File: src/rtl/postfix_sequencer.sv
// Issue stage for a stack-based ALU: consumes postfix tokens, issues one ALU op at a time,
// tracks stack depth to catch malformed expressions, and returns the final value.
//
// Handshakes: a token moves on any rising edge where tok_valid & tok_ready, a result moves on
// any rising edge where res_valid & res_ready; a raised res_valid stays up with res_* stable
// until it is taken.
module postfix_sequencer #(
  parameter int n           = 32,
  parameter int STACK_DEPTH = 8,
  localparam int DW         = $clog2(STACK_DEPTH + 1)
) (
  input  logic          CLK,
  input  logic          RST,
  input  logic          tok_valid,
  output logic          tok_ready,
  input  logic [1:0]    tok_kind,
  input  logic [n-1:0]  tok_data,
  output logic [2:0]    alu_opcode,
  output logic [n-1:0]  alu_data,
  input  logic [n-1:0]  alu_result,
  input  logic          alu_overflow,
  output logic          res_valid,
  input  logic          res_ready,
  output logic [n-1:0]  res_data,
  output logic          res_overflow,
  output logic          res_error,
  output logic [2:0]    dbg_state,
  output logic [DW-1:0] dbg_depth
);

  typedef enum logic [2:0] {
    S_ACCEPT = 3'd0,
    S_EXEC   = 3'd1,
    S_CHECK  = 3'd2,
    S_DRAIN  = 3'd3,
    S_OUT    = 3'd4
  } state_t;

  localparam logic [2:0] OP_NOP  = 3'b000;
  localparam logic [2:0] OP_ADD  = 3'b100;
  localparam logic [2:0] OP_MUL  = 3'b101;
  localparam logic [2:0] OP_PUSH = 3'b110;
  localparam logic [2:0] OP_POP  = 3'b111;

  localparam logic [1:0] K_OPND = 2'b00;
  localparam logic [1:0] K_ADD  = 2'b01;
  localparam logic [1:0] K_MUL  = 2'b10;
  localparam logic [1:0] K_END  = 2'b11;

  localparam logic [DW-1:0] DEPTH_MAX = DW'(STACK_DEPTH);
  localparam logic [DW-1:0] ONE       = DW'(1);
  localparam logic [DW-1:0] TWO       = DW'(2);

  state_t        state, state_d;
  logic [DW-1:0] depth, depth_d;
  logic          err, err_d;
  logic          ovf, ovf_d;
  logic [2:0]    op_q, op_d;
  logic [n-1:0]  data_q, data_d;
  logic [n-1:0]  res_data_d;
  logic          res_overflow_d, res_error_d;
  logic          tok_bad;

  assign dbg_state = state;
  assign dbg_depth = depth;

  always_comb begin
    tok_bad = 1'b0;
    case (tok_kind)
      K_OPND:        tok_bad = (depth == DEPTH_MAX);
      K_ADD, K_MUL:  tok_bad = (depth < TWO);
      default:       tok_bad = (depth != ONE);
    endcase
  end

  always_comb begin
    state_d        = state;
    depth_d        = depth;
    err_d          = err;
    ovf_d          = ovf;
    op_d           = op_q;
    data_d         = data_q;
    res_data_d     = res_data;
    res_overflow_d = res_overflow;
    res_error_d    = res_error;
    tok_ready      = 1'b0;
    alu_opcode     = OP_NOP;
    alu_data       = '0;
    res_valid      = 1'b0;

    case (state)
      S_ACCEPT: begin
        tok_ready = !RST;
        if (tok_valid && tok_ready) begin
          // Once an expression is poisoned, everything up to its end token is dropped.
          if (err) begin
            if (tok_kind == K_END) state_d = S_DRAIN;
          end else if (tok_bad) begin
            err_d = 1'b1;
            if (tok_kind == K_END) state_d = S_DRAIN;
          end else begin
            case (tok_kind)
              K_OPND:  op_d = OP_PUSH;
              K_ADD:   op_d = OP_ADD;
              K_MUL:   op_d = OP_MUL;
              default: op_d = OP_POP;
            endcase
            data_d  = tok_data;
            state_d = S_EXEC;
          end
        end
      end
      S_EXEC: begin
        alu_opcode = op_q;
        if (op_q == OP_PUSH) begin
          alu_data = data_q;
          depth_d  = depth + ONE;
          state_d  = S_ACCEPT;
        end else begin
          depth_d  = depth - ONE;
          state_d  = S_CHECK;
        end
      end
      S_CHECK: begin
        // ALU outputs for the op issued in EXEC are settled now.
        if (op_q == OP_POP) begin
          res_data_d     = alu_result;
          res_overflow_d = ovf;
          res_error_d    = 1'b0;
          state_d        = S_OUT;
        end else begin
          ovf_d   = ovf | alu_overflow;
          state_d = S_ACCEPT;
        end
      end
      S_DRAIN: begin
        if (depth != '0) begin
          alu_opcode = OP_POP;
          depth_d    = depth - ONE;
        end else begin
          res_data_d     = '0;
          res_overflow_d = ovf;
          res_error_d    = 1'b1;
          state_d        = S_OUT;
        end
      end
      S_OUT: begin
        res_valid = 1'b1;
        if (res_ready) begin
          err_d   = 1'b0;
          ovf_d   = 1'b0;
          state_d = S_ACCEPT;
        end
      end
      default: state_d = S_ACCEPT;
    endcase
  end

  always_ff @(posedge CLK) begin
    if (RST) begin
      state        <= S_ACCEPT;
      depth        <= '0;
      err          <= 1'b0;
      ovf          <= 1'b0;
      op_q         <= OP_NOP;
      data_q       <= '0;
      res_data     <= '0;
      res_overflow <= 1'b0;
      res_error    <= 1'b0;
    end else begin
      state        <= state_d;
      depth        <= depth_d;
      err          <= err_d;
      ovf          <= ovf_d;
      op_q         <= op_d;
      data_q       <= data_d;
      res_data     <= res_data_d;
      res_overflow <= res_overflow_d;
      res_error    <= res_error_d;
    end
  end

endmodule

File: config.mk
export PLATFORM = asap7
export DESIGN_NAME = postfix_sequencer
export DESIGN_NICKNAME = d
export VERILOG_FILES = /design/src/rtl/postfix_sequencer.sv
export SDC_FILE = /design/constraint.sdc
export NUM_CORES = 1
export LEC_CHECK = 0
export ABC_AREA = 1
export BUFFER_PORTS_ARGS = -buffer_cell BUFx2_ASAP7_75t_R
export CORE_ASPECT_RATIO = 1.5
export CORE_MARGIN = 3
export CORE_UTILIZATION = 47
export CORNER = BC
export DETAILED_ROUTE_END_ITERATION = 8
export GPL_ROUTABILITY_DRIVEN = 0
export PLACE_DENSITY = 0.74
export SYNTH_ARGS = -nofsm -noshare
export SYNTH_HDL_FRONTEND = slang
export SYNTH_SLANG_ARGS = --single-unit
File: constraint.sdc
# times in ps, capacitances in fF
create_clock -name CLK -period 245 [get_ports CLK]
set_input_delay 49 -clock CLK [delete_from_list [all_inputs] [get_ports CLK]]
set_output_delay 49 -clock CLK [all_outputs]
set_load 5 [all_outputs]
File: asap7_excerpts/config.mk
# Excerpt of asap7/config.mk
# A value set with ?= is a default, which the design's own settings replace.
export DONT_USE_CELLS          = *x1p*_ASAP7* *xp*_ASAP7*
export DONT_USE_CELLS          += SDF* ICG*
export PLACE_DENSITY ?= 0.60
export MIN_ROUTING_LAYER       ?= M2
export MIN_CLK_ROUTING_LAYER   ?= M4
export MAX_ROUTING_LAYER       ?= M7
File: asap7_excerpts/tech.lef
# Excerpt of asap7/lef/asap7_tech_1x_201209.lef
LAYER M2
  TYPE ROUTING ;
  DIRECTION HORIZONTAL ;
  WIDTH 0.018 ;
  PITCH 0.045 0.036 ;
END M2
LAYER M3
  TYPE ROUTING ;
  DIRECTION VERTICAL ;
  PITCH 0.036 ;
  WIDTH 0.018 ;
END M3
LAYER M4
  TYPE ROUTING ;
  DIRECTION HORIZONTAL ;
  PITCH 0.048 ;
  WIDTH 0.024 ;
END M4
LAYER M5
  TYPE ROUTING ;
  DIRECTION VERTICAL ;
  PITCH 0.048 ;
  WIDTH 0.024 ;
END M5
LAYER M6
  TYPE ROUTING ;
  DIRECTION HORIZONTAL ;
  PITCH 0.064 ;
  WIDTH 0.032 ;
END M6
LAYER M7
  TYPE ROUTING ;
  DIRECTION VERTICAL ;
  PITCH 0.064 ;
  WIDTH 0.032 ;
  TYPE ROUTING ;
  DIRECTION VERTICAL ;
END M7
# Excerpt of asap7/lef/asap7sc7p5t_28_R_1x_220121a.lef
SITE asap7sc7p5t
  CLASS CORE ;
  SIZE 0.054 BY 0.270 ;
END asap7sc7p5t
File: asap7_excerpts/setRC.tcl
# Excerpt of asap7/setRC.tcl
# kohm/um and fF/um, for estimates until the routed wires are extracted.
set_layer_rc -layer M2 -resistance 4.62311E-02 -capacitance 1.84542E-01
set_layer_rc -layer M3 -resistance 3.63251E-02 -capacitance 1.53955E-01
set_layer_rc -layer M4 -resistance 2.03083E-02 -capacitance 1.89434E-01
set_layer_rc -layer M5 -resistance 1.93005E-02 -capacitance 1.71593E-01
set_layer_rc -layer M6 -resistance 1.18619E-02 -capacitance 1.76146E-01
set_layer_rc -layer M7 -resistance 1.25311E-02 -capacitance 1.47030E-01
set_wire_rc -signal -resistance 3.23151E-02 -capacitance 1.73323E-01
set_wire_rc -clock -resistance 5.13971E-02 -capacitance 1.44549E-01
File: asap7_excerpts/cells.lib
/* An excerpt, not the whole library; the values are those that the flow read. Cells: for some kinds
   of gate, the type with the most total area after synthesis. Some cells of the worst setup path
   after layout are included. Some of that path's arcs have their delay table, with only the index
   points near the path's slews and loads. Units and nominal conditions, the same in each file, are
   given once. Everything else is left out. */
/* asap7/lib/NLDM/asap7sc7p5t_AO_RVT_FF_nldm_211120.lib.gz */
library (asap7sc7p5t_AO_RVT_FF_nldm_211120) {
  delay_model : table_lookup;
  capacitive_load_unit (1,ff);
  leakage_power_unit : "1pW";
  time_unit : "1ps";
  voltage_unit : "1V";
  nom_temperature : 0;
  nom_voltage : 0.77;
  operating_conditions (PVT_0P77V_0C) {
    process : 1;
    temperature : 0;
    voltage : 0.77;
  }
  cell (AOI21x1_ASAP7_75t_R) {
    area : 0.11664;
    leakage_power () {
      value : 80.7926;
    }
    pin (Y) {
      direction : output;
      function : "(!A1 * !B) + (!A2 * !B)";
    }
    pin (A1) {
      direction : input;
      capacitance : 1.23979;
      rise_capacitance : 1.22328;
      fall_capacitance : 1.23979;
    }
    pin (A2) {
      direction : input;
      capacitance : 1.08977;
      rise_capacitance : 1.08884;
      fall_capacitance : 1.08977;
    }
    pin (B) {
      direction : input;
      capacitance : 1.24162;
      rise_capacitance : 1.24162;
      fall_capacitance : 1.23913;
    }
  }
}
/* asap7/lib/NLDM/asap7sc7p5t_INVBUF_RVT_FF_nldm_220122.lib.gz */
library (asap7sc7p5t_INVBUF_RVT_FF_nldm_211120) {
  lu_table_template (delay_template_7x7_x1) {
    variable_1 : input_net_transition;
    variable_2 : total_output_net_capacitance;
  }
  cell (BUFx12f_ASAP7_75t_R) {
    area : 0.26244;
    pin (Y) {
      direction : output;
      function : "A";
      timing () {
        related_pin : "A";
        timing_sense : positive_unate;
        timing_type : combinational;
        cell_rise (delay_template_7x7_x1) {
          index_1 ("20, 40");
          index_2 ("5.76, 11.52, 23.04");
          values ( \
            "15.7783, 17.655, 20.8807", \
            "19.1883, 21.0962, 24.3763" \
          );
        }
      }
    }
    pin (A) {
      direction : input;
      capacitance : 2.60175;
      rise_capacitance : 2.60175;
      fall_capacitance : 2.59691;
    }
  }
}
/* asap7/lib/NLDM/asap7sc7p5t_OA_RVT_FF_nldm_211120.lib.gz */
library (asap7sc7p5t_OA_RVT_FF_nldm_211120) {
  cell (OAI21x1_ASAP7_75t_R) {
    area : 0.11664;
    leakage_power () {
      value : 91.5746;
    }
    pin (Y) {
      direction : output;
      function : "(!A1 * !A2) + (!B)";
    }
    pin (A1) {
      direction : input;
      capacitance : 1.23921;
      rise_capacitance : 1.23921;
      fall_capacitance : 1.22492;
    }
    pin (A2) {
      direction : input;
      capacitance : 1.07892;
      rise_capacitance : 1.07761;
      fall_capacitance : 1.07892;
    }
    pin (B) {
      direction : input;
      capacitance : 1.37889;
      rise_capacitance : 1.37827;
      fall_capacitance : 1.37889;
    }
  }
}
/* asap7/lib/NLDM/asap7sc7p5t_SIMPLE_RVT_FF_nldm_211120.lib.gz */
library (asap7sc7p5t_SIMPLE_RVT_FF_nldm_250407) {
  lu_table_template (delay_template_7x7) {
    variable_1 : input_net_transition;
    variable_2 : total_output_net_capacitance;
  }
  cell (AND3x4_ASAP7_75t_R) {
    area : 0.20412;
    pin (Y) {
      direction : output;
      function : "(A * B * C)";
      timing () {
        related_pin : "C";
        timing_sense : positive_unate;
        timing_type : combinational;
        cell_fall (delay_template_7x7) {
          index_1 ("10, 20, 40");
          index_2 ("2.88, 5.76");
          values ( \
            "21.7647, 24.2998", \
            "25.2036, 27.7414", \
            "31.6139, 34.1864" \
          );
        }
      }
    }
    pin (A) {
      direction : input;
      capacitance : 1.08526;
      rise_capacitance : 1.08323;
      fall_capacitance : 1.08526;
    }
    pin (B) {
      direction : input;
      capacitance : 1.04071;
      rise_capacitance : 1.04071;
      fall_capacitance : 1.00843;
    }
    pin (C) {
      direction : input;
      capacitance : 1.07619;
      rise_capacitance : 1.07619;
      fall_capacitance : 1.0428;
    }
  }
  cell (NAND2x1_ASAP7_75t_R) {
    area : 0.08748;
    cell_leakage_power : 73.0228;
    leakage_power () {
      value : 73.0228;
    }
    pin (Y) {
      direction : output;
      function : "(!A) + (!B)";
    }
    pin (A) {
      direction : input;
      capacitance : 1.07898;
      rise_capacitance : 1.07898;
      fall_capacitance : 1.04531;
    }
    pin (B) {
      direction : input;
      capacitance : 1.08055;
      rise_capacitance : 1.07894;
      fall_capacitance : 1.08055;
    }
  }
  cell (NAND2x2_ASAP7_75t_R) {
    area : 0.1458;
    pin (Y) {
      direction : output;
      function : "(!A) + (!B)";
      timing () {
        related_pin : "B";
        timing_sense : negative_unate;
        timing_type : combinational;
        cell_rise (delay_template_7x7) {
          index_1 ("5, 10");
          index_2 ("5.76, 11.52, 23.04");
          values ( \
            "12.4331, 20.1678, 35.4578", \
            "14.0515, 21.8378, 37.182" \
          );
        }
      }
    }
    pin (A) {
      direction : input;
      capacitance : 2.09909;
      rise_capacitance : 2.09909;
      fall_capacitance : 2.03619;
    }
    pin (B) {
      direction : input;
      capacitance : 2.22176;
      rise_capacitance : 2.21795;
      fall_capacitance : 2.22176;
    }
  }
  cell (NOR2x1_ASAP7_75t_R) {
    area : 0.08748;
    pin (Y) {
      direction : output;
      function : "(!A * !B)";
      timing () {
        related_pin : "B";
        timing_sense : negative_unate;
        timing_type : combinational;
        cell_fall (delay_template_7x7) {
          index_1 ("20, 40");
          index_2 ("0.72, 1.44");
          values ( \
            "8.81029, 11.4265", \
            "11.1162, 14.5169" \
          );
        }
      }
    }
    pin (A) {
      direction : input;
      capacitance : 1.08944;
      rise_capacitance : 1.05275;
      fall_capacitance : 1.08944;
    }
    pin (B) {
      direction : input;
      capacitance : 1.10419;
      rise_capacitance : 1.10419;
      fall_capacitance : 1.10223;
    }
  }
}
/* asap7/lib/NLDM/asap7sc7p5t_SEQ_RVT_FF_nldm_220123.lib */
library (asap7sc7p5t_SEQ_RVT_FF_nldm_220123) {
  lu_table_template (delay_template_7x7) {
    variable_1 : input_net_transition;
    variable_2 : total_output_net_capacitance;
  }
  cell (DFFHQNx1_ASAP7_75t_R) {
    area : 0.2916;
    leakage_power () {
      value : 150.698;
    }
    pin (QN) {
      direction : output;
      function : "IQN";
      timing () {
        related_pin : "CLK";
        timing_sense : non_unate;
        timing_type : rising_edge;
        cell_fall (delay_template_7x7) {
          index_1 ("10, 20");
          index_2 ("2.88, 5.76");
          values ( \
            "43.095, 51.954", \
            "45.8049, 54.6668" \
          );
        }
      }
    }
    pin (CLK) {
      direction : input;
      capacitance : 0.52201;
      rise_capacitance : 0.517449;
      fall_capacitance : 0.52201;
    }
    pin (D) {
      direction : input;
      capacitance : 0.62135;
      rise_capacitance : 0.62135;
      fall_capacitance : 0.619256;
    }
    ff (IQN,IQNN) {
      clocked_on : "CLK";
      next_state : "!D";
    }
  }
}
* Use of the excerpt's cells after synthesis
** Cells by type
- DFFHQNx1 :: count 78, area 22.745 sq um
- AOI21x1 :: count 77, area 8.981 sq um
- NAND2x1 :: count 83, area 7.261 sq um
- OAI21x1 :: count 39, area 4.549 sq um
- NOR2x1 :: count 42, area 3.674 sq um
- NAND2x2 :: count 2, area 0.292 sq um
- AND3x4 :: count 1, area 0.204 sq um
- other types (21) :: count 231, area 20.033 sq um
- total :: count 553, area 67.739 sq um

* Worst setup path after layout, arc by arc
Extracted parasitics: loads include the wires, and delays are computed at the effective capacitance, not at the whole load.
** Launch
- Path kind :: register to output
- Clock arrival at the launching flip-flop :: 46.6 ps
** Arc by arc
- DFFHQNx1 :: arc CLK to QN, edges rise to fall, input wire delay 0.0 ps, input slew 18.0 ps, load capacitance 3.51 fF, arc delay 47.0 ps, arrival at the output 93.6 ps
- AND3x4 :: arc C to Y, edges fall to fall, input wire delay 0.3 ps, input slew 28.7 ps, load capacitance 3.34 fF, arc delay 28.3 ps, arrival at the output 122.1 ps
- NAND2x2 :: arc B to Y, edges fall to rise, input wire delay 0.4 ps, input slew 9.9 ps, load capacitance 7.97 fF, arc delay 16.4 ps, arrival at the output 138.9 ps
- BUFx12f :: arc A to Y, edges rise to rise, input wire delay 0.7 ps, input slew 30.1 ps, load capacitance 12.27 fF, arc delay 17.6 ps, arrival at the output 157.2 ps
- NOR2x1 :: arc B to Y, edges rise to fall, input wire delay 5.8 ps, input slew 21.7 ps, load capacitance 0.96 fF, arc delay 9.8 ps, arrival at the output 172.8 ps
- BUFx3 :: arc A to Y, edges fall to fall, input wire delay 0.1 ps, input slew 12.3 ps, load capacitance 5.44 fF, arc delay 18.1 ps, arrival at the output 190.9 ps
** End of the path
- Data arrival time :: 191.8 ps
- Required time :: 196.0 ps
- Path slack :: 4.2 ps

==> metrics.md <==
| Metric | Value |
|---|---|
| Die area | 327 um2 |
| Clk slew on worst S/H paths | 19 ps |
| End of the critical path | alu_data[30] |
| Flop-to-flop setup slack | 12 ps |
| M4 wire len | 312 um |
| Crit. End Element | primary output |
| Core Footprint | 140 um2 |
| Via density | 6.01 |
| Area delta synth->final | 25.5% |
| Iteration count of the initial detailed-routing pass | 4 |
| Post-synth top flop | DFFHQNx1 |
| Netlist cell types | 28 |
| Crit-path max FO | 8 |
| Layout cell share with drive strength beyond 1 | 36.5% |
| Sequential cell area fraction in the yosys report | 33.6% |
| Highest Signal Layer | M5 |
| Root buffer cell | BUFx4 |
| Status | complete, no violations |
| CP max-delay cell | DFFHQNx1 |
| Crit path largest cell delay | 47 ps |
| Final Hold Vio Count | 0 |
| Tot Pwr | 0.00204 W |
| R2R Path End | data_q[8] |
| Critical Path AT | 192 ps |
| Slew HR | 56.9% |
| DR WL/cell | 2.09 um |
| Fin crit period | 241 ps |
| Starting DRC count in detailed routing | 56 |
| Crit start category | flop |
| Fin. max-slew vios | 0 |
| Slew @ Worst Pin | 138 ps |
| Top cells by area, synth | DFFHQNx1 (34%), AOI21x1 (13%), NAND2x1 (11%), NAND3x1 (8.8%), OAI21x1 (6.7%) |
| DR DRC count | 0 |
| Top-count cell post-synth | INVx1 |
| Ant. Diodes | 0 |
| Worst-case reg-to-reg path depth | 7 |
| Post-route clock period utilization | 98.3% |
| Largest net degree at the start of global routing | 49 |
| Die H | 20.7 um |
| CTS tree | built |
| CTS buffer count | 9 |
| Worst hold start | tok_data[1] |
| Worst slack, placed | 25.4 ps |
| Reg2Reg Launch Point | dbg_state[1] |
| Gate Count Post-Synth | 553 |
| Cell Rows | 53 |
| #FFs+latches synth | 78 |
| Clock Skews | 3.13 ps |
| Cell taking the most area after synthesis | DFFHQNx1 |
| # hold bufs at CTS | 0 |
| Antenna-violating nets left | 0 |
| Wire length of the first global-routing pass | 2.57 mm |
| Gr usage total | 6.17% |
| Syn nets | 624 |
| Synthesized area per cell | 0.122 um2 |
| Worst endpoint required time | 196 ps |
| Grt total ovfl | 0 |
| CTS sink cnt | 78 |
| Nets | 775 |
| Setup CP Type | reg2out |
| Tightest Hold Check Type | in2reg |
| Pleak | 56.7 nW |
| Number of I/O port buffers | 148 |
| Power per cell area | 23,900 nW/um2 |
| Top cell type's share of synthesized area | 33.6% |
| Total routed wirelength | 1.71 mm |
| Unrepaired setup endpoints after global routing | yes |
| Routed vias | 4,902 |
| M3 routed wirelength | 739 um |
| Area after DPL | 80.3 um2 |
| Synth top cells by count | INVx1 (85), NAND2x1 (83), DFFHQNx1 (78) |
| Peak supply drop | 9430 uV |
| Vias in the first global route | 4,807 |
| Die Wd | 15.8 um |
| Reported max-cap violation count | 0 |
| Setup violations, final | 0 |
| H-tree levels | 3 |
| Fin worst setup slack | 4.19 ps |
| Final HPWL DP | 1.34 mm |
| YS warnings | 1 |
| Post-route cell area | 85.0 um2 |
| Starting density of the core | 48.4% |
| Worst path cell trace | AND3x4 -> NAND2x2 -> BUFx12f -> NOR2x1 -> BUFx3 |
| Non-filler cells in the finished layout | 815 |
| Worst setup startpoint | dbg_state[1] |
| WL M2 | 566 um |
| IO Count | 149 |
| Clock insertion delay at the later pin of the skew report | 48 ps |
| Async S/R FF share, synth | 0% |
| Maximum clock frequency | 4.15 GHz |
| Dpl cells | 788 |
| Max Buffers Root-to-Sink | 2 |
| Cell area after synthesis | 67.7 um2 |
layout by cell type, fill, tap and decap left out, types with 2 or more instances in the layout:
cell type / n
INVx3: 4
AO21x1: 7
OA21x2: 5
NAND2x1: 82
AOI21x1: 77
DFFHQNx1: 77
OAI21x1: 39
INVx1: 83
BUFx2: 114
INVx2: 4
BUFx12: 2
NOR2x2: 5
NAND2x2: 3
AND2x2: 35
BUFx4: 9
AND3x4: 3
BUFx24: 2
BUFx6f: 10
BUFx3: 52
XOR2x2: 4
NOR2x1: 40
AND3x1: 5
NAND3x1: 37
flip-flops by register name, summed over array words and instances (netlist names):
| signal | count |
|---|---|
| res_error | 1 |
| res_overflow | 1 |
| err | 1 |
| res_data | 32 |
| dbg_state | 3 |
| op_q | 3 |
| ovf | 1 |
| dbg_depth | 4 |
| data_q | 32 |
kinds of logic (layout without fill, tap and decap cells):
logic type | count (synthesis) | count (layout) | share of synthesized area (%)
and+or+nand+nor | 213 | 213 | 32.2
AOI/OAI and AO/OA | 130 | 130 | 22.0
xor gates and xnor gates | 5 | 5 | 1.18
buffers and inverters | 127 | 283 | 11.0
DFF | 78 | 78 | 33.6
metal layers:
metal	track usage (%)	up-vias
M1	-	2018
M3	11.1	274
M4	5.71	66
M7	0	-
M6	0	0
M5	2.33	0
M2	11.5	2544
critical path: cells and delay by family (launching register included):
family | cells | cell delay [ps]
buffers and inverters | 2 | 36
flip-flops | 1 | 47
AND/OR/NAND/NOR | 3 | 54
final cells by class:
type                       count  area [um2]
fill                         799        54.8
tap                          106        3.09
inverter                      90        4.10
clock buffer                  14        2.38
clock inverter                 2       0.146
multi-input combinational    348        38.0
sequential                    78        22.8
timing repair buffer         177        14.6
worst min-delay path by stage:
stage | end | cells past startpoint | slack [ps]
finish | data_q[1] | 3 | 17
global route | data_q[7] | 3 | 15
CTS | data_q[7] | 3 | 16
detailed placement | ovf | 1 | 37
global placement | ovf | 1 | 36
floorplan | ovf | 1 | 35
timing repair:
item | 4_1_cts | 5_1_grt
resized for setup | 26 | 30
endpoints found under the setup margin | 35 | 35
pin swaps | 0 | 1
setup buffers | 4 | 4
cloned | 3 | 0
where the power goes:
| part | switching, W | internal [W] | leakage, nW |
|---|---|---|---|
| combinational | 0.000607 | 0.000346 | 41.6 |
| sequential | 0.0000535 | 0.000588 | 12.9 |
| clock | 0.000177 | 0.000265 | 2.24 |
metrics by stage:
step,hold WS (ps),util (%),TNS (ps)
floorplan,35.1,-,0
global placement,36.3,57.4,0
detailed placement,36.6,57.4,0
CTS,16.3,60.1,0
global route,14.9,60.8,-4.25
finish,17.3,60.8,0
Note: power is estimated with default switching activity, not from simulation.
